This design was run with a modified .lib file in place of the original IHP SG13G2 PDK's. Gate delays, capacitances and power were changed (see the excerpt below), so these are not the results of the original IHP SG13G2. The PDK's .lef, .gds and wire RC files are unchanged.

<file path="config.mk">
export PLATFORM = ihp-sg13g2
export DESIGN_NAME = alu_issue
export DESIGN_NICKNAME = d
export VERILOG_FILES = /design/src/rtl/alu_pkg.sv /design/src/rtl/alu_decode.sv /design/src/rtl/alu_issue.sv
export SDC_FILE = /design/constraint.sdc
export NUM_CORES = 1
export LEC_CHECK = 0
export BUFFER_PORTS_ARGS = -buffer_cell sg13g2_buf_1
export CAP_MARGIN = 20
export CORE_AREA = 20 20 204 170
export CTS_CLUSTER_DIAMETER = 60
export DETAILED_ROUTE_END_ITERATION = 8
export DIE_AREA = 0 0 224 190
export LIB_FILES = /design/modified/sg13g2_stdcell_typ_1p20V_25C.lib
export PLACE_DENSITY = 0.64
export RECOVER_POWER = 50
export SETUP_SLACK_MARGIN = 0.15
export SLEW_MARGIN = 20
export SYNTH_ARGS = -nofsm -noshare
export SYNTH_HDL_FRONTEND = slang
export SYNTH_HIERARCHICAL = 1
export SYNTH_SLANG_ARGS = --single-unit
</file>
<file path="constraint.sdc">
create_clock -name clk -period 1.6 [get_ports clk]
set_clock_uncertainty 0.05 [all_clocks]
set_input_delay 0.16 -clock clk [delete_from_list [all_inputs] [get_ports clk]]
set_output_delay 0.16 -clock clk [all_outputs]
set_load 0.01 [all_outputs]
</file>
<file path="src/rtl/alu_pkg.sv">
// alu_pkg -- shared definitions for the single-issue ALU sequencer.
//   alu_op_t : 4-bit ALU operation codes presented on alu_op
//   OP/OP_IMM: RV32I major opcodes handled by the block
//   b_sel_t  : source of the second ALU operand
//   state_t  : sequencer states (IDLE -> EXEC -> WB -> IDLE)
package alu_pkg;

  typedef enum logic [3:0] {
    ALU_ADD  = 4'b0000,
    ALU_SUB  = 4'b0001,
    ALU_AND  = 4'b0010,
    ALU_OR   = 4'b0011,
    ALU_XOR  = 4'b0100,
    ALU_SLL  = 4'b0101,
    ALU_SRL  = 4'b0110,
    ALU_SRA  = 4'b0111,
    ALU_SLT  = 4'b1000,
    ALU_SLTU = 4'b1001
  } alu_op_t;

  localparam logic [6:0] OP     = 7'b0110011;
  localparam logic [6:0] OP_IMM = 7'b0010011;

  // funct7 values: base encoding and the SUB/SRA alternate
  localparam logic [6:0] F7_BASE = 7'b0000000;
  localparam logic [6:0] F7_ALT  = 7'b0100000;

  typedef enum logic [1:0] {
    B_RS2   = 2'd0,
    B_IMM   = 2'd1,
    B_SHAMT = 2'd2
  } b_sel_t;

  typedef enum logic [1:0] {
    ST_IDLE = 2'd0,
    ST_EXEC = 2'd1,
    ST_WB   = 2'd2
  } state_t;

endpackage

</file>
<file path="src/rtl/alu_decode.sv">
// alu_decode -- combinational RV32I OP / OP-IMM decoder.
//   opcode  (in)  instruction bits [6:0]
//   funct3  (in)  instruction bits [14:12]
//   funct7  (in)  instruction bits [31:25]
//   alu_op  (out) ALU operation code
//   b_sel   (out) second operand source: rs2, sign-extended imm or shamt
//   illegal (out) encoding not supported by this block
module alu_decode
  import alu_pkg::*;
(
  input  logic [6:0] opcode,
  input  logic [2:0] funct3,
  input  logic [6:0] funct7,
  output alu_op_t    alu_op,
  output b_sel_t     b_sel,
  output logic       illegal
);

  alu_op_t base_op;

  // funct3 selects the operation family; funct7 only refines 000 and 101
  always_comb begin
    base_op = ALU_ADD;
    case (funct3)
      3'b000:  base_op = ALU_ADD;
      3'b001:  base_op = ALU_SLL;
      3'b010:  base_op = ALU_SLT;
      3'b011:  base_op = ALU_SLTU;
      3'b100:  base_op = ALU_XOR;
      3'b101:  base_op = ALU_SRL;
      3'b110:  base_op = ALU_OR;
      3'b111:  base_op = ALU_AND;
      default: base_op = ALU_ADD;
    endcase
  end

  always_comb begin
    alu_op  = base_op;
    b_sel   = B_RS2;
    illegal = 1'b0;

    if (opcode == OP) begin
      b_sel = B_RS2;
      if (funct7 == F7_ALT) begin
        if (funct3 == 3'b000)      alu_op  = ALU_SUB;
        else if (funct3 == 3'b101) alu_op  = ALU_SRA;
        else                       illegal = 1'b1;
      end else if (funct7 != F7_BASE) begin
        illegal = 1'b1;
      end
    end else if (opcode == OP_IMM) begin
      b_sel = B_IMM;
      // Only the shift-immediates reuse imm[11:5] as funct7; no SUB form exists
      if (funct3 == 3'b001) begin
        b_sel = B_SHAMT;
        if (funct7 != F7_BASE) illegal = 1'b1;
      end else if (funct3 == 3'b101) begin
        b_sel = B_SHAMT;
        if (funct7 == F7_ALT)       alu_op  = ALU_SRA;
        else if (funct7 != F7_BASE) illegal = 1'b1;
      end
    end else begin
      illegal = 1'b1;
    end

    if (illegal) begin
      alu_op = ALU_ADD;
      b_sel  = B_RS2;
    end
  end

endmodule

</file>
<file path="src/rtl/alu_issue.sv">
// alu_issue -- single-instruction issue sequencer for RV32I ALU ops.
// Accepts one instruction in IDLE, drives an external ALU for one EXEC
// cycle, then holds a writeback record in WB until it is consumed.
//   clk, rst_n            clock, synchronous active-low reset
//   in_valid/in_ready     instruction handshake, in_instr = instruction word
//   rs1_addr/rs2_addr     register-file read addresses (combinational)
//   rs1_data/rs2_data     register-file read data, same cycle
//   alu_a/alu_b/alu_op    operands and op to the external ALU (zero outside EXEC)
//   alu_result/alu_zero   combinational ALU response
//   wb_valid/wb_ready     writeback handshake
//   wb_rd/wb_data/wb_zero/wb_we/wb_illegal   writeback record
module alu_issue
  import alu_pkg::*;
#(
  parameter int unsigned XLEN = 32
) (
  input  logic            clk,
  input  logic            rst_n,
  input  logic            in_valid,
  output logic            in_ready,
  input  logic [31:0]     in_instr,
  output logic [4:0]      rs1_addr,
  output logic [4:0]      rs2_addr,
  input  logic [XLEN-1:0] rs1_data,
  input  logic [XLEN-1:0] rs2_data,
  output logic [XLEN-1:0] alu_a,
  output logic [XLEN-1:0] alu_b,
  output logic [3:0]      alu_op,
  input  logic [XLEN-1:0] alu_result,
  input  logic            alu_zero,
  output logic            wb_valid,
  input  logic            wb_ready,
  output logic [4:0]      wb_rd,
  output logic [XLEN-1:0] wb_data,
  output logic            wb_zero,
  output logic            wb_we,
  output logic            wb_illegal
);

  state_t          state_q, state_d;
  alu_op_t         op_q;
  logic [XLEN-1:0] a_q, b_q;

  alu_op_t         dec_op;
  b_sel_t          dec_b_sel;
  logic            dec_illegal;
  logic [XLEN-1:0] b_operand;
  logic            accept;

  assign rs1_addr = in_instr[19:15];
  assign rs2_addr = in_instr[24:20];

  alu_decode u_decode (
    .opcode  (in_instr[6:0]),
    .funct3  (in_instr[14:12]),
    .funct7  (in_instr[31:25]),
    .alu_op  (dec_op),
    .b_sel   (dec_b_sel),
    .illegal (dec_illegal)
  );

  always_comb begin
    b_operand = rs2_data;
    case (dec_b_sel)
      B_RS2:   b_operand = rs2_data;
      B_IMM:   b_operand = {{(XLEN-12){in_instr[31]}}, in_instr[31:20]};
      B_SHAMT: b_operand = {{(XLEN-5){1'b0}}, in_instr[24:20]};
      default: b_operand = rs2_data;
    endcase
  end

  // in_ready is gated by rst_n so nothing is offered acceptance during reset
  assign in_ready = rst_n && (state_q == ST_IDLE);
  assign accept   = in_valid && in_ready;
  assign wb_valid = (state_q == ST_WB);

  always_comb begin
    state_d = state_q;
    case (state_q)
      ST_IDLE: if (in_valid) state_d = ST_EXEC;
      ST_EXEC: state_d = ST_WB;
      ST_WB:   if (wb_ready) state_d = ST_IDLE;
      default: state_d = ST_IDLE;
    endcase
  end

  always_comb begin
    alu_a  = '0;
    alu_b  = '0;
    alu_op = '0;
    if (state_q == ST_EXEC) begin
      alu_a  = a_q;
      alu_b  = b_q;
      alu_op = op_q;
    end
  end

  // The writeback control fields (rd, we, illegal) are latched straight into
  // the output registers at acceptance; wb_valid stays low until WB so the
  // early update is not observable as a record.
  always_ff @(posedge clk) begin
    if (!rst_n) begin
      state_q    <= ST_IDLE;
      op_q       <= ALU_ADD;
      a_q        <= '0;
      b_q        <= '0;
      wb_rd      <= '0;
      wb_we      <= 1'b0;
      wb_illegal <= 1'b0;
      wb_data    <= '0;
      wb_zero    <= 1'b0;
    end else begin
      state_q <= state_d;
      if (accept) begin
        wb_rd      <= in_instr[11:7];
        op_q       <= dec_op;
        a_q        <= dec_illegal ? '0 : rs1_data;
        b_q        <= dec_illegal ? '0 : b_operand;
        wb_illegal <= dec_illegal;
        wb_we      <= !dec_illegal && (in_instr[11:7] != 5'd0);
      end
      if (state_q == ST_EXEC) begin
        wb_data <= wb_illegal ? '0 : alu_result;
        wb_zero <= wb_illegal ? 1'b0 : alu_zero;
      end
    end
  end

endmodule
</file>
<file path="ihp-sg13g2_excerpts/config.mk">
# From ihp-sg13g2/config.mk (excerpt)
# A value set with ?= is a default, which the design's own settings replace.
export DONT_USE_CELLS += \
sg13g2_lgcp_1 \
sg13g2_sighold \
sg13g2_slgcp_1 \
sg13g2_dfrbp_2
export IO_PLACER_V ?= Metal2
export IO_PLACER_H ?= Metal3
export MIN_ROUTING_LAYER    ?= Metal2
export MAX_ROUTING_LAYER    ?= Metal5
</file>
<file path="ihp-sg13g2_excerpts/tech.lef">
# From ihp-sg13g2/lef/sg13g2_tech.lef (excerpt)
LAYER Metal1
  TYPE ROUTING ;
  DIRECTION HORIZONTAL ;
  PITCH 0.42 ;
  WIDTH 0.16 ;
END Metal1
LAYER Metal2
  TYPE ROUTING ;
  DIRECTION VERTICAL ;
  PITCH 0.48 ;
  WIDTH 0.20 ;
END Metal2
LAYER Metal3
  TYPE ROUTING ;
  DIRECTION HORIZONTAL ;
  PITCH 0.42 ;
  WIDTH 0.20 ;
END Metal3
LAYER Metal4
  TYPE ROUTING ;
  DIRECTION VERTICAL ;
  PITCH 0.48 ;
  WIDTH 0.20 ;
END Metal4
LAYER Metal5
  TYPE ROUTING ;
  DIRECTION HORIZONTAL ;
  PITCH 0.42 ;
  WIDTH 0.20 ;
END Metal5
# From ihp-sg13g2/lef/sg13g2_stdcell.lef (excerpt)
SITE CoreSite
  CLASS CORE ;
  SIZE 0.48 BY 3.78 ;
END CoreSite
</file>
<file path="ihp-sg13g2_excerpts/setRC.tcl">
# From ihp-sg13g2/setRC.tcl (excerpt)
# kohm/um and pF/um, for estimates until the routed wires are extracted.
set_layer_rc -layer Metal2 -resistance 2.53519E-03 -capacitance 1.69121E-04
set_layer_rc -layer Metal3 -resistance 1.54329E-03 -capacitance 1.82832E-04
set_layer_rc -layer Metal4 -resistance 6.31424E-04 -capacitance 1.66454E-04
set_layer_rc -layer Metal5 -resistance 6.84051E-04 -capacitance 8.57431E-05
set_wire_rc -signal -resistance 2.07259E-03 -capacitance 1.73072E-04
set_wire_rc -clock -resistance 2.48603E-03 -capacitance 1.44812E-04
</file>
<file path="ihp-sg13g2_excerpts/modified/cells.lib">
/* modified .lib: these are not the original PDK's values */
/* An excerpt, not the whole library; the values are the modified ones that the flow read. Cells:
   for some kinds of gate, the type with the most total area after synthesis of run 1. Some cells of
   the worst setup path after synthesis of run 1 are included. Some of that path's arcs have their
   delay table, with only the index points near the path's slews and loads. Where several tables fit
   an arc's edges, the slowest sets its delay; tables that set no delay on this path are left out.
   Further tables are examples, with their first few index points only. Other cells, attributes and
   tables are omitted. */
/* /design/modified/sg13g2_stdcell_typ_1p20V_25C.lib (modified) */
library (sg13g2_stdcell_typ_1p20V_25C) {
  delay_model : table_lookup;
  capacitive_load_unit (1,pf);
  leakage_power_unit : "1pW";
  time_unit : "1ns";
  voltage_unit : "1V";
  nom_voltage : 1.2;
  power_lut_template (POWER_7x7ds1) {
    variable_1 : input_transition_time;
    variable_2 : total_output_net_capacitance;
  }
  lu_table_template (TIMING_DELAY_7x7ds1) {
    variable_1 : input_net_transition;
    variable_2 : total_output_net_capacitance;
  }
  power_lut_template (passive_POWER_7x1ds1) {
    variable_1 : input_transition_time;
  }
  cell (sg13g2_a21oi_1) {
    area : 9.072;
    cell_leakage_power : 172.86;
    pin (Y) {
      direction : "output";
      function : "!((A1*A2)+B1)";
      internal_power () {
        related_pin : "B1";
        rise_power (POWER_7x7ds1) {
          index_1 ("0.0186, 0.0966, 0.174");
          index_2 ("0.001, 0.0234");
          values ( \
            "0.00229297, 0.00275047", \
            "0.00223219, 0.00249601", \
            "0.00238965, 0.00241774" \
          );
        }
      }
    }
    pin (A1) {
      direction : "input";
      capacitance : 0.00253169;
    }
    pin (A2) {
      direction : "input";
      capacitance : 0.00256157;
    }
    pin (B1) {
      direction : "input";
      capacitance : 0.00241776;
    }
  }
  cell (sg13g2_a22oi_1) {
    area : 10.8486;
    pin (Y) {
      direction : "output";
      function : "!((A1*A2)+(B1*B2))";
      timing () {
        related_pin : "B1";
        timing_sense : negative_unate;
        timing_type : combinational;
        when : "(A1 * !A2)";
        cell_rise (TIMING_DELAY_7x7ds1) {
          index_1 ("0.0186, 0.0966, 0.174");
          index_2 ("0.001, 0.0234");
          values ( \
            "0.051311, 0.170357", \
            "0.0788342, 0.202704", \
            "0.0976077, 0.233671" \
          );
        }
      }
    }
    pin (A1) {
      direction : "input";
      capacitance : 0.00260703;
    }
    pin (A2) {
      direction : "input";
      capacitance : 0.00260038;
    }
    pin (B1) {
      direction : "input";
      capacitance : 0.00255181;
    }
    pin (B2) {
      direction : "input";
      capacitance : 0.00253293;
    }
  }
  cell (sg13g2_and2_1) {
    area : 9.072;
    cell_leakage_power : 304.118;
    pin (X) {
      direction : "output";
      function : "(A*B)";
      timing () {
        related_pin : "A";
        timing_sense : positive_unate;
        timing_type : combinational;
        cell_rise (TIMING_DELAY_7x7ds1) {
          index_1 ("0.0186, 0.0966, 0.174");
          index_2 ("0.001, 0.0234");
          values ( \
            "0.0411044, 0.0837508", \
            "0.0610621, 0.104312", \
            "0.0741588, 0.117921" \
          );
        }
      }
    }
    pin (A) {
      direction : "input";
      capacitance : 0.00231373;
    }
    pin (B) {
      direction : "input";
      capacitance : 0.00230787;
    }
  }
  cell (sg13g2_buf_1) {
    area : 7.2576;
    cell_leakage_power : 163.269;
    pin (X) {
      direction : "output";
      function : "A";
    }
    pin (A) {
      direction : "input";
      capacitance : 0.00196915;
    }
  }
  cell (sg13g2_buf_2) {
    area : 9.072;
    pin (X) {
      direction : "output";
      function : "A";
      timing () {
        related_pin : "A";
        timing_sense : positive_unate;
        timing_type : combinational;
        cell_rise (TIMING_DELAY_7x7ds1) {
          index_1 ("0.0186, 0.0966, 0.174");
          index_2 ("0.001, 0.0468, 0.078");
          values ( \
            "0.0560683, 0.126202, 0.169967", \
            "0.0935084, 0.164723, 0.20844", \
            "0.117733, 0.190429, 0.234213" \
          );
        }
      }
    }
    pin (A) {
      direction : "input";
      capacitance : 0.00227876;
    }
  }
  cell (sg13g2_dfrbpq_1) {
    area : 48.9888;
    cell_leakage_power : 602.409;
    pin (Q) {
      direction : "output";
      function : "IQ";
      timing () {
        related_pin : "CLK";
        timing_sense : non_unate;
        timing_type : rising_edge;
        cell_rise (TIMING_DELAY_7x7ds1) {
          index_1 ("0.0186, 0.0966, 0.174");
          index_2 ("0.001, 0.0234");
          values ( \
            "0.0984766, 0.13958", \
            "0.122146, 0.163612", \
            "0.138318, 0.179707" \
          );
        }
      }
    }
    pin (CLK) {
      direction : "input";
      capacitance : 0.00324053;
      internal_power () {
        rise_power (passive_POWER_7x1ds1) {
          index_1 ("0.0186, 0.0966, 0.174");
          values ( \
            "0.00817463, 0.00788877, 0.00790831" \
          );
        }
      }
    }
    pin (D) {
      direction : "input";
      capacitance : 0.00166096;
    }
    pin (RESET_B) {
      direction : "input";
      capacitance : 0.00595139;
    }
    ff (IQ,IQN) {
      clear : "RESET_B'";
      clocked_on : "CLK";
      next_state : "D";
    }
  }
  cell (sg13g2_inv_1) {
    area : 5.4432;
    cell_leakage_power : 139.867;
    pin (Y) {
      direction : "output";
      function : "!(A)";
      timing () {
        related_pin : "A";
        timing_sense : negative_unate;
        timing_type : combinational;
        cell_fall (TIMING_DELAY_7x7ds1) {
          index_1 ("0.0186, 0.0966, 0.174");
          index_2 ("0.001, 0.0234");
          values ( \
            "0.0200826, 0.0728697", \
            "0.040081, 0.119028", \
            "0.0509109, 0.153414" \
          );
        }
      }
    }
    pin (A) {
      direction : "input";
      capacitance : 0.00229396;
    }
  }
  cell (sg13g2_mux2_1) {
    area : 18.144;
    cell_leakage_power : 381.825;
    pin (X) {
      direction : "output";
      function : "(!S*A0)+(S*A1)";
      timing () {
        related_pin : "S";
        timing_sense : negative_unate;
        timing_type : combinational;
        when : "(A0 * !A1)";
        cell_fall (TIMING_DELAY_7x7ds1) {
          index_1 ("0.0966, 0.174, 0.3294, 0.6408");
          index_2 ("0.001, 0.0234");
          values ( \
            "0.103195, 0.142798", \
            "0.11596, 0.155492", \
            "0.134269, 0.173858", \
            "0.16105, 0.200653" \
          );
        }
      }
    }
    pin (A0) {
      direction : "input";
      capacitance : 0.00241908;
    }
    pin (A1) {
      direction : "input";
      capacitance : 0.00250961;
    }
    pin (S) {
      direction : "input";
      capacitance : 0.00439377;
    }
  }
  cell (sg13g2_nand2_1) {
    area : 7.2576;
    cell_leakage_power : 109.682;
    pin (Y) {
      direction : "output";
      function : "!(A*B)";
      internal_power () {
        related_pin : "B";
        rise_power (POWER_7x7ds1) {
          index_1 ("0.0186, 0.0966");
          index_2 ("0.001, 0.0234");
          values ( \
            "0.00161125, 0.00173311", \
            "0.00148524, 0.00162067" \
          );
        }
      }
    }
    pin (A) {
      direction : "input";
      capacitance : 0.00268391;
    }
    pin (B) {
      direction : "input";
      capacitance : 0.00276965;
    }
  }
  cell (sg13g2_nand3_1) {
    area : 9.072;
    pin (Y) {
      direction : "output";
      function : "!(A*B*C)";
      timing () {
        related_pin : "C";
        timing_sense : negative_unate;
        timing_type : combinational;
        cell_fall (TIMING_DELAY_7x7ds1) {
          index_1 ("0.0186, 0.0966");
          index_2 ("0.001, 0.0234");
          values ( \
            "0.0491499, 0.165561", \
            "0.0712879, 0.192436" \
          );
        }
      }
    }
    pin (A) {
      direction : "input";
      capacitance : 0.00267819;
    }
    pin (B) {
      direction : "input";
      capacitance : 0.00279883;
    }
    pin (C) {
      direction : "input";
      capacitance : 0.00277063;
    }
  }
  cell (sg13g2_nor2b_1) {
    area : 9.072;
    cell_leakage_power : 153.704;
    pin (Y) {
      direction : "output";
      function : "!(A+!B_N)";
    }
    pin (A) {
      direction : "input";
      capacitance : 0.00283578;
    }
    pin (B_N) {
      direction : "input";
      capacitance : 0.00219795;
    }
  }
  cell (sg13g2_nor4_2) {
    area : 21.7728;
    pin (Y) {
      direction : "output";
      function : "!(A+B+C+D)";
      timing () {
        related_pin : "C";
        timing_sense : negative_unate;
        timing_type : combinational;
        cell_rise (TIMING_DELAY_7x7ds1) {
          index_1 ("0.0186, 0.0966, 0.174");
          index_2 ("0.001, 0.0468");
          values ( \
            "0.070447, 0.28221", \
            "0.0886771, 0.302324", \
            "0.100932, 0.321026" \
          );
        }
      }
    }
    pin (A) {
      direction : "input";
      capacitance : 0.00558611;
    }
    pin (B) {
      direction : "input";
      capacitance : 0.00554565;
    }
    pin (C) {
      direction : "input";
      capacitance : 0.0055019;
    }
    pin (D) {
      direction : "input";
      capacitance : 0.00536795;
    }
  }
  cell (sg13g2_o21ai_1) {
    area : 9.072;
    cell_leakage_power : 205.157;
    pin (Y) {
      direction : "output";
      function : "!((A1+A2)*B1)";
      timing () {
        related_pin : "A1";
        timing_sense : negative_unate;
        timing_type : combinational;
        cell_rise (TIMING_DELAY_7x7ds1) {
          index_1 ("0.0186, 0.0966, 0.174");
          index_2 ("0.001, 0.0234");
          values ( \
            "0.0614942, 0.205737", \
            "0.0877204, 0.235549", \
            "0.104773, 0.261064" \
          );
        }
      }
    }
    pin (A1) {
      direction : "input";
      capacitance : 0.00286582;
    }
    pin (A2) {
      direction : "input";
      capacitance : 0.00283951;
    }
    pin (B1) {
      direction : "input";
      capacitance : 0.00272819;
    }
  }
  cell (sg13g2_or3_2) {
    area : 14.5152;
    cell_leakage_power : 318.62;
    pin (X) {
      direction : "output";
      function : "(A+B+C)";
      timing () {
        related_pin : "A";
        timing_sense : positive_unate;
        timing_type : combinational;
        cell_rise (TIMING_DELAY_7x7ds1) {
          index_1 ("0.0186, 0.0966");
          index_2 ("0.001, 0.0468, 0.078");
          values ( \
            "0.0439365, 0.0873943, 0.113311", \
            "0.0697645, 0.113639, 0.139481" \
          );
        }
      }
    }
    pin (A) {
      direction : "input";
      capacitance : 0.0029994;
    }
    pin (B) {
      direction : "input";
      capacitance : 0.00292499;
    }
    pin (C) {
      direction : "input";
      capacitance : 0.00278018;
    }
  }
  cell (sg13g2_tiehi) {
    area : 7.2576;
    cell_leakage_power : 87.0991;
    pin (L_HI) {
      direction : "output";
      function : "1";
    }
  }
  cell (sg13g2_xnor2_1) {
    area : 14.5152;
    cell_leakage_power : 325.261;
    pin (Y) {
      direction : "output";
      function : "!(A^B)";
      timing () {
        related_pin : "B";
        timing_sense : non_unate;
        timing_type : combinational;
        cell_rise (TIMING_DELAY_7x7ds1) {
          index_1 ("0.0186, 0.0966");
          index_2 ("0.001, 0.0234");
          values ( \
            "0.0419546, 0.160387", \
            "0.0671408, 0.192438" \
          );
        }
      }
    }
    pin (A) {
      direction : "input";
      capacitance : 0.0059591;
    }
    pin (B) {
      direction : "input";
      capacitance : 0.00539361;
    }
  }
}
</file>
# results with the modified .lib
**The excerpt's cells in the synthesized netlist of run 1**

Cells by type:

| cell type | number | area (sq um) |
|---|---|---|
| dfrbpq_1 | 110 | 5388.8 |
| nand2_1 | 115 | 834.6 |
| a21oi_1 | 78 | 707.6 |
| and2_1 | 69 | 626.0 |
| buf_1 | 48 | 348.4 |
| a22oi_1 | 32 | 347.2 |
| o21ai_1 | 34 | 308.4 |
| mux2_1 | 11 | 199.6 |
| buf_2 | 12 | 108.9 |
| nor2b_1 | 8 | 72.6 |
| nor4_2 | 3 | 65.3 |
| inv_1 | 8 | 43.5 |
| nand3_1 | 2 | 18.1 |
| or3_2 | 1 | 14.5 |
| xnor2_1 | 1 | 14.5 |
| tiehi | 1 | 7.3 |
| types not in the excerpt (16) | 118 | 1495.1 |
| all cells | 651 | 10600.3 |

**Worst setup path after synthesis of run 1, arc by arc**

Ideal clock, no wire load.

- Path kind: in2reg
- Input arrival: 0.1600 ns

Arcs:

| cell type | pins | transitions | slew at the input (ns) | fanout | output load (pF) | cell delay (ns) |
|---|---|---|---|---|---|---|
| inv_2 | A->Y | rise->fall | 0.0000 | 1 | 0.0055 | 0.0181 |
| nor4_2 | C->Y | fall->rise | 0.0117 | 1 | 0.0029 | 0.0775 |
| nand3_1 | C->Y | rise->fall | 0.0669 | 1 | 0.0031 | 0.0740 |
| buf_4 | A->X | fall->fall | 0.0460 | 7 | 0.0224 | 0.0905 |
| nor4_2 | B->Y | fall->rise | 0.0328 | 3 | 0.0081 | 0.1184 |
| buf_2 | A->X | rise->rise | 0.1014 | 10 | 0.0260 | 0.1339 |
| xnor2_1 | B->Y | rise->rise | 0.0656 | 5 | 0.0222 | 0.1730 |
| mux2_1 | S->X | rise->fall | 0.1880 | 1 | 0.0024 | 0.1201 |
| a22oi_1 | B1->Y | fall->rise | 0.0199 | 1 | 0.0023 | 0.0589 |
| inv_1 | A->Y | rise->fall | 0.0543 | 1 | 0.0017 | 0.0312 |

- Data arrival time: 1.0556 ns
- Required time: 1.4760 ns
- Slack: 0.4204 ns

# results with the modified .lib
==> run summary, run 1 <==
outcome -> finished with violations
failing checks -> max-fanout violations
Seq/Total Area, Yosys -> 0.508
Antenna Cells -> 0
Initial Util -> 0.401
crit path DAT -> 1.53 ns
Final Hold Viols -> 0
sequential cell area -> 5390 sq um
Reg-to-Reg Start -> state_q[1]
Final Cell Area -> 15300 sq um
type of the worst min-delay path -> in2reg
R2R depth -> 7
n_taps -> 0
most frequent cell after synthesis -> nand2_1
FF-to-FF End -> a_q[21]
crit-path cells -> buf_1 > inv_1 > nor4_1 > nand3_1 > nor4_1 > buf_1 > buf_1 > a21o_1 > a22oi_1 > o21ai_1
leakage power -> 1150 nW
Distinct cells, synth -> 32
Setup-failing EPs final -> 0
HPWL Detailed -> 22.8 mm
WP depth -> 10
Syn Area/Cell -> 16.3 sq um
die width -> 224 um
Worst setup startpoint -> in_instr[4]
first-pass GRT wire length -> 43.5 mm
routed vias -> 5877
Final nets -> 1260
Vias per Instance -> 5.21
worst-skew pair later-pin latency -> 0.29 ns
CP bufs+invs -> 4
Placed Cells -> 1034
Multi-input gate area -> 4510 sq um
synth-to-layout area growth -> 43.9%
IO Count -> 253
PortBufs -> 242
Critical Path Sink -> b_q[28]
clk buf depth -> 2
DRC viols -> 0
core region area -> 26400 sq um
Pwr Density -> 330 nW/um^2
clock sinks -> 110
critical setup path kind -> in2reg
top cells by instance count after synthesis -> nand2_1, dfrbpq_1, a21oi_1
ratio of cells with drive above 1 in the final layout -> 0.0390
Fin Setup TNS -> 0 ns
TritonCTS clock tree -> done
ranking of synthesized cells by area -> dfrbpq_1, nand2_1, nand3b_1, a21oi_1, and2_1
worst setup margin -> 0.223 ns
Placed Instance Area -> 13300 sq um
Netlist Area Pre-Place -> 10600 sq um
gr ovfl total -> 0
r2r setup slk -> 0.39 ns
Largest stage delay, worst path -> 0.39 ns
Synth area leader -> dfrbpq_1
CP delay by family, top -> simple AND/OR/NAND/NOR gates
Synth Warn # -> 4
Post-synth top flop -> dfrbpq_1
Worst-path clk slew -> 0.03 ns
ANT nets after route -> 0
GRT Total Usage -> 0.0898
vias in the first global route -> 6293
fmax -> 0.726 GHz
fin crit share -> 0.860
Worst Tran Pin Value -> 0.422 ns
DR pass1 iterations -> 4
std cell rows -> 38
drt wl/cell -> 25.4 um
WL final -> 28.7 mm
CP most frequent cell -> buf_1
Gate Count Post-Synth -> 651
Power, Total -> 0.00503 W
cts bufs inserted -> 17
largest net degree at the start of global routing -> 17
post-layout minimum cycle time -> 1.38 ns
H-tree levels -> 4
Slowest-stage cell, CP -> nor4_1
fin. max-slew vios -> 0
Setup crit end kind -> register
fillers -> 1480
pins over their fanout limit -> 1
pre-CTS setup slack -> 0.143 ns
critical path required time -> 1.75 ns
maximum net fanout on the critical path -> 7
number of synthesized register bits -> 110
DIE AREA -> 42600 sq um
Die Y -> 190 um
initial antenna violation count -> 0
Post-Layout Cell Count -> 1127
max_cap viols -> 0
Yosys top cell area share -> 0.508
Worst slew margin -> 0.832
Root Driver -> buf_8
Placer Congestion -> 0.600
DR iter-0 viols -> 214
Max rail drop VDD -> 5.60 mV
RSZ-0062 raised after global routing -> false
CP startpoint kind -> input port
cell type report:
| cell class | count | area share |
|---|---|---|
| inverters | 10 | 0.00440 |
| tie cells | 110 | 0.0523 |
| repair buffers | 416 | 0.244 |
| clock buffers | 19 | 0.0510 |
| multi-input cells | 462 | 0.295 |
| flip-flops and latches | 110 | 0.353 |
metal layers:
metal	GRT usage	vias to the layer above	wire length, um
Metal4	0.00218	0	417
Metal3	0.149	66	13100
Metal1	-	3148	-
Metal5	0	-	0
Metal2	0.215	2663	15200
where the power goes:
part / internal (W) / switching (W)
Sequential: 0.00280 / 0.0000168
Clock: 0.000955 / 0.000800
Combinational: 0.000190 / 0.000270
cells by family after synthesis:
logic type,count (synthesis),synth area share
compound gates,169,0.159
xor+xnor,1,0.00137
buf+inv,78,0.0632
flops,110,0.508
mux,11,0.0188
other cells,1,0.000685
simple gates,281,0.249
per-stage QoR:
stage          hold slack (ns)   util
6_report                0.0251  0.578
3_3_place_gp             0.134  0.503
3_5_place_dp             0.136  0.504
5_1_grt                 0.0182  0.578
2_1_floorplan            0.126      -
4_1_cts                0.00270  0.579
how the worst min path moves through the flow:
| stage | from | end | slack (ns) | cells past startpoint |
|---|---|---|---|---|
| floorplan | b_q[10] | b_q[10] | 0.13 | 2 |
| global placement | b_q[8] | b_q[8] | 0.13 | 2 |
| detailed placement | b_q[8] | b_q[8] | 0.14 | 2 |
| CTS | rs2_data[23] | b_q[23] | 0.003 | 3 |
| global route | rs2_data[2] | b_q[2] | 0.02 | 4 |
| finish | rs2_data[23] | b_q[23] | 0.03 | 3 |
placed cells by master, fill, tap and decap left out, types with 22 or more instances in the layout:
cell / netlist / layout
buf_1: 48 / 326
a21oi_1: 78 / 78
a22oi_1: 32 / 32
tiehi: 1 / 110
dlygate4sd3_1: 0 / 73
dfrbpq_1: 110 / 110
nand2_1: 115 / 115
a21o_1: 22 / 22
and2_1: 69 / 69
o21ai_1: 34 / 34
nand3b_1: 65 / 65
sequential cells by signal (all words and copies together), names as in the netlist, 2 cells and up:
name,cells
a_q,32
b_q,32
op_q,4
state_q,2
wb_data,32
wb_rd,5
tightest hold or removal path, cell delays in order:
cell     delay [ns]
buf_1          0.06
a22oi_1        0.07
o21ai_1        0.05
timing repair:
item,in CTS,in global routing
setup buffers,1,0
resized for setup,1,10
hold buffers,73,0
endpoints found under the setup margin,22,28
hold endpoints to repair,73,0
No activity file was read; power rests on OpenSTA's default activity.
==> run 2, diff against run 1 <==
--- a/config.mk
+++ b/config.mk
@@ -13,7 +13,6 @@
 export DIE_AREA = 0 0 224 190
 export LIB_FILES = /design/modified/sg13g2_stdcell_typ_1p20V_25C.lib
 export PLACE_DENSITY = 0.64
-export RECOVER_POWER = 50
 export SETUP_SLACK_MARGIN = 0.15
 export SLEW_MARGIN = 20
 export SYNTH_ARGS = -nofsm -noshare
# results with the modified .lib
==> run 2 against run 1 <==
The flow still finishes with violations (max-fanout violations); cell count did not move; sequential cell count did not move; sequential power barely moved; utilization rose by 0.17 points; critical path type is now reg2out; largest cell class unchanged.
==> run summary, run 2 (synthesis gave the netlist of run 1 again) <==
Core Util, Final -> 0.580 (+0.00172)
vias in the first global route -> 6293 (unchanged)
fmax -> 0.781 GHz (+7.6%)
ANT nets after route -> 0 (unchanged)
sw frac -> 0.216 (-0.000222)
WL final -> 28.7 mm (about the same)
combinational share of power -> 0.092 (about the same)
synth-to-layout area growth -> 44.4%
gr ovfl total -> 0 (unchanged)
DR iter-0 viols -> 227 (+6.1%)
post-layout minimum cycle time -> 1.28 ns (-0.0966 ns)
maximum net fanout on the critical path -> 8 (+1)
leakage power -> 1150 nW (-0.25%)
CP startpoint kind -> register
Vias per Instance -> 5.21 (about the same)
initial antenna violation count -> 0 (unchanged)
Worst-path clk slew -> 0.03 ns (about the same)
Max rail drop VDD -> 6.19 mV (+11%)
pre-CTS setup slack -> 0.143 ns (unchanged)
failing checks -> max-fanout violations
Placer Congestion -> 0.600 (unchanged)
critical setup path kind -> reg2out
Worst slew margin -> 0.889 (+0.0576)
IO Count -> 253 (unchanged)
fillers -> 1475 (-0.34%)
most common cell after layout, fill and taps aside -> buf_1
Largest stage delay, worst path -> 0.15 ns (-0.24 ns)
n_taps -> 0 (unchanged)
outcome -> finished with violations
std cell rows -> 38 (unchanged)
TritonCTS clock tree -> done
core region area -> 26400 sq um (unchanged)
worst-skew pair later-pin latency -> 0.29 ns (about the same)
crit-path cells -> nor2b_2 > buf_4 > buf_2 > buf_4 > buf_2 > and2_1 > buf_1
Pwr Density -> 329 nW/um^2 (-0.28%)
Root Driver -> buf_8
crit path DAT -> 1.07 ns (-0.46 ns)
worst setup margin -> 0.320 ns (+0.0966 ns)
critical path required time -> 1.39 ns (-0.36 ns)
Final nets -> 1260 (unchanged)
DRC viols -> 0 (unchanged)
routed vias -> 5872 (-0.085%)
Placed Instance Area -> 13300 sq um (unchanged)
H-tree levels -> 4 (unchanged)
Antenna Cells -> 0 (unchanged)
switching pwr -> 0.00109 W (about the same)
Final Hold Viols -> 0 (unchanged)
Power, Total -> 0.00503 W (about the same)
clock sinks -> 110 (unchanged)
Final Cell Area -> 15300 sq um (+0.30%)
fin crit share -> 0.800 (-0.0604)
pins over their fanout limit -> 1 (unchanged)
largest net degree at the start of global routing -> 17 (unchanged)
Die Y -> 190 um (unchanged)
Regs by FF count -> a_q x32, b_q x32, wb_data x32
fin. max-slew vios -> 0 (unchanged)
Routed Metal4 length -> 466 um (+12%)
Slowest-stage cell, CP -> dfrbpq_1
Flop pwr share -> 0.560 (about the same)
Initial Util -> 0.401 (unchanged)
Internal -> 0.00395 W (about the same)
DR pass1 iterations -> 4 (unchanged)
clock share of power -> 0.348 (about the same)
max_cap viols -> 0 (unchanged)
DIE AREA -> 42600 sq um (unchanged)
RSZ-0062 raised after global routing -> false
PortBufs -> 242 (unchanged)
Fin Setup TNS -> 0 ns (unchanged)
Metal3 Wirelength -> 13.1 mm (unchanged)
type of the worst min-delay path -> in2reg
clk buf depth -> 2 (unchanged)
die width -> 224 um (unchanged)
wl on Metal2 -> 15.1 mm (-0.38%)
GRT Total Usage -> 0.0898 (unchanged)
drt wl/cell -> 25.4 um (about the same)
Setup-failing EPs final -> 0 (unchanged)
Setup crit end kind -> output pin
commonest non-fill, non-tap cells in the layout -> buf_1, nand2_1, dfrbpq_1, tiehi, a21oi_1
HPWL Detailed -> 22.8 mm (unchanged)
first-pass GRT wire length -> 43.5 mm (unchanged)
ratio of cells with drive above 1 in the final layout -> 0.0470 (+0.00799)
cts bufs inserted -> 17 (unchanged)
Worst Tran Pin Value -> 0.278 ns (-0.144 ns)
[run 2: power by group through the flow]
stage / logic [W] / clock network, W / registers [W]
finish: 0.000463 / 0.00175 / 0.00282
global route: 0.000521 / 0.00191 / 0.00282
CTS: 0.000456 / 0.00181 / 0.00282
detailed placement: 0.000381 / 0 / 0.00284
global placement: 0.000379 / 0 / 0.00284
floorplan: 0.000211 / 0 / 0.00285
[run 2: metal layers]
metal | global-route usage | part of all wire
Metal5 | 0 | 0
Metal3 | 0.149 | 0.46
Metal4 | 0.00218 | 0.016
Metal2 | 0.215 | 0.53
[run 2: cell type report]
| type | instances | area, sq um | share of cell area |
|---|---|---|---|
| flip-flops and latches | 110 | 5390 | 0.352 |
| multi-input cells | 462 | 4540 | 0.297 |
| repair buffers | 416 | 3730 | 0.244 |
| tie cells | 110 | 798 | 0.0522 |
| clock buffers | 19 | 778 | 0.0509 |
| inverters | 10 | 68.9 | 0.00451 |
[run 2: worst paths after layout]
check / cells after the start / startpoint / slack (ns) / end
hold reg to reg: 2 / b_q[8] / 0.14 / b_q[8]
setup / recovery: 7 / state_q[0] / 0.32 / alu_a[23]
hold / removal: 3 / rs2_data[23] / 0.03 / b_q[23]
setup reg to reg: 7 / state_q[1] / 0.44 / a_q[21]
[run 2: per-stage QoR]
stage | hold slack (ns) | cells
2_1_floorplan | 0.126 | 760
4_1_cts | 0.00270 | 1127
5_1_grt | 0.0182 | 1127
3_3_place_gp | 0.134 | 1033
6_report | 0.0251 | 1127
3_5_place_dp | 0.136 | 1034
[run 2: critical path, delay by kind of cell, from the launching register on]
| kind | cells | cell delay, ns |
|---|---|---|
| flops | 1 | 0.15 |
| buf+inv | 5 | 0.47 |
| simple gates | 2 | 0.15 |
[run 2: repair_timing]
action                     CTS  global route
resized for setup            1            10
setup buffers                1             0
hold buffers                73             0
setup endpoints to repair   22            28
gates cloned                 0             0
hold endpoints to repair    73             0
==> run 3, diff against run 2 <==
==> constraint.sdc (replaced) <==
create_clock -name clk -period 1.31 [get_ports clk]
set_clock_uncertainty 0.05 [all_clocks]
set_input_delay 0.131 -clock clk [delete_from_list [all_inputs] [get_ports clk]]
set_output_delay 0.131 -clock clk [all_outputs]
set_load 0.01 [all_outputs]
# results with the modified .lib
==> run 3 against run 2 <==
The run still ends with max-fanout violations unresolved; global-route usage grew 0.49 points; sequential share of layout area shrank 2.7 points; first-iteration DRC count grew 27%.
==> run summary, run 3 (synthesis gave the netlist of run 1 again) <==
vias in the first global route -> 6457 (+2.6%)
type of the worst min-delay path -> in2reg
Hold Path Origin -> rs2_data[31]
Max rail drop VDD -> 7.93 mV (+28%)
n_taps -> 0 (unchanged)
Final Cell Area -> 16600 sq um (+8.2%)
CP delay by family, top -> buffers and inverters
initial antenna violation count -> 0 (unchanged)
Setup-failing EPs final -> 0 (unchanged)
fin crit share -> 0.849
core region area -> 26400 sq um (unchanged)
pins over their fanout limit -> 1 (unchanged)
outcome -> finished with violations
Antenna Cells -> 0 (unchanged)
die width -> 224 um (unchanged)
Initial Util -> 0.401 (unchanged)
GRT Total Usage -> 0.0947 (+0.00493)
DRC viols -> 0 (unchanged)
DR pass1 iterations -> 4 (unchanged)
clk buf depth -> 2 (unchanged)
first-pass GRT wire length -> 45.9 mm (+5.6%)
combinational share of power -> 0.104 (+0.012)
DR iter-0 viols -> 289 (+27%)
most common cell after layout, fill and taps aside -> buf_1
largest net degree at the start of global routing -> 17 (unchanged)
DIE AREA -> 42600 sq um (unchanged)
ANT nets after route -> 0 (unchanged)
HPWL Detailed -> 23.2 mm (+1.8%)
sw frac -> 0.218 (+0.00261)
leakage power -> 1110 nW (-3.3%)
switching pwr -> 0.00136 W (+26%)
Slowest-stage cell, CP -> nor2b_2
routed vias -> 6241 (+6.3%)
CP bufs+invs -> 3 (-2)
CP startpoint kind -> register
drt wl/cell -> 26.6 um (+4.4%)
clock share of power -> 0.345 (-0.003)
failing checks -> max-fanout violations
clock sinks -> 110 (unchanged)
TritonCTS clock tree -> done
Worst slew margin -> 0.914 (+0.0248)
std cell rows -> 38 (unchanged)
Reg-to-Reg Start -> state_q[0]
PortBufs -> 242 (unchanged)
Placed Instance Area -> 13400 sq um (+0.48%)
Flop pwr share -> 0.551 (-0.009)
synth-to-layout area growth -> 56.2%
fmax -> 0.899 GHz
Root Driver -> buf_8
H-tree levels -> 4 (unchanged)
Regs by FF count -> a_q x32, b_q x32, wb_data x32
RSZ-0062 raised after global routing -> true
Pwr Density -> 377 nW/um^2 (+15%)
Die Y -> 190 um (unchanged)
Worst-path clk slew -> 0.03 ns (about the same)
commonest non-fill, non-tap cells in the layout -> buf_1, nand2_1, tiehi, dfrbpq_1, dlygate4sd3_1
Fin Setup TNS -> 0 ns (unchanged)
Setup crit end kind -> output pin
Internal -> 0.00488 W (+24%)
Hold WS -> 0.0177 ns (-0.00732 ns)
cts bufs inserted -> 17 (unchanged)
worst-skew pair later-pin latency -> 0.28 ns (about the same)
post-layout minimum cycle time -> 1.11 ns
Hold Path Cell Cnt -> 3 (unchanged)
R2R depth -> 9 (+2)
Worst Tran Pin Value -> 0.215 ns (-0.0621 ns)
FF-to-FF End -> a_q[29]
crit-path cells -> nor2b_2 > buf_8 > buf_16 > and2_1 > buf_1
fin. max-slew vios -> 0 (unchanged)
critical setup path kind -> reg2out
max_cap viols -> 0 (unchanged)
crit path DAT -> 0.93 ns (-0.14 ns)
IO Count -> 253 (unchanged)
Placer Congestion -> 0.602 (+0.37%)
Final Hold Viols -> 0 (unchanged)
gr ovfl total -> 0 (unchanged)
WL final -> 30.9 mm (+7.9%)
Vias per Instance -> 5.36 (+2.8%)
Largest stage delay, worst path -> 0.16 ns (about the same)
ratio of cells with drive above 1 in the final layout -> 0.101 (+0.0543)
terminating pin of the worst hold path -> b_q[31]
Final nets -> 1298 (+3.0%)
critical path required time -> 1.13 ns (-0.26 ns)
maximum net fanout on the critical path -> 8 (unchanged)
r2r setup slk -> 0.23 ns (-0.21 ns)
[run 3: cell types whose count changed in the layout (fill, tap and decap cells not counted), sizes merged]
cell,before,now
buf,362,375
dlygate4sd3,73,98
[run 3: per-layer routing]
layer | wire length (um) | GRT usage
Metal5 | 22 | 0
Metal4 | 1120 | 0.00197
Metal3 | 13100 | 0.147
Metal2 | 16700 | 0.241
[run 3: worst register-to-register path: cells and delay by family (launching register included)]
kind	cells	stage delay [ns]
AOI/OAI and AO/OA	1	0.08
and+or+nand+nor	3	0.24
DFF	1	0.12
buffers and inverters	5	0.53
[run 3: power by group through the flow]
stage	Clock (W)	Sequential, W	Combinational [W]
after floorplan	0	0.00348	0.000258
after global placement	0	0.00347	0.000464
after detailed placement	0	0.00347	0.000465
after CTS	0.00220	0.00344	0.000603
after global routing	0.00232	0.00344	0.000723
final	0.00215	0.00344	0.000649
[run 3: timing repair]
action / CTS / global route
pin swaps: 0 / 6
hold buffers: 98 / 0
setup buffers: 3 / 3
gates resized for setup: 42 / 80
setup endpoints to repair: 68 / 73
hold endpoints to repair: 99 / 0
[run 3: how the worst max path moves through the flow]
stage / end / cells after the start / from / slack (ns)
after CTS: alu_a[28] / 5 / state_q[0] / 0.12
after detailed placement: b_q[9] / 11 / in_instr[4] / -0.02
after floorplan: b_q[0] / 10 / in_instr[4] / 0.16
after global placement: b_q[9] / 11 / in_instr[4] / 0.003
final: alu_a[13] / 5 / state_q[0] / 0.20
after global routing: alu_a[13] / 5 / state_q[0] / 0.12
[run 3: area by class of cell]
type	count	area, sq um
sequential	110	5390
clock buffer	19	778
inverter	10	68.9
multi-input combinational	462	4540
fill	1317	9840
timing repair buffer	454	4980
tie	110	798
[run 3: stage by stage]
stage	utilization	std cells	setup slack, ns	total power, W
2_1_floorplan	-	760	0.159	0.00374
3_3_place_gp	0.506	1042	0.00304	0.00394
3_5_place_dp	0.506	1042	-0.0213	0.00394
4_1_cts	0.602	1162	0.118	0.00624
5_1_grt	0.627	1165	0.120	0.00649
6_report	0.627	1165	0.197	0.00624
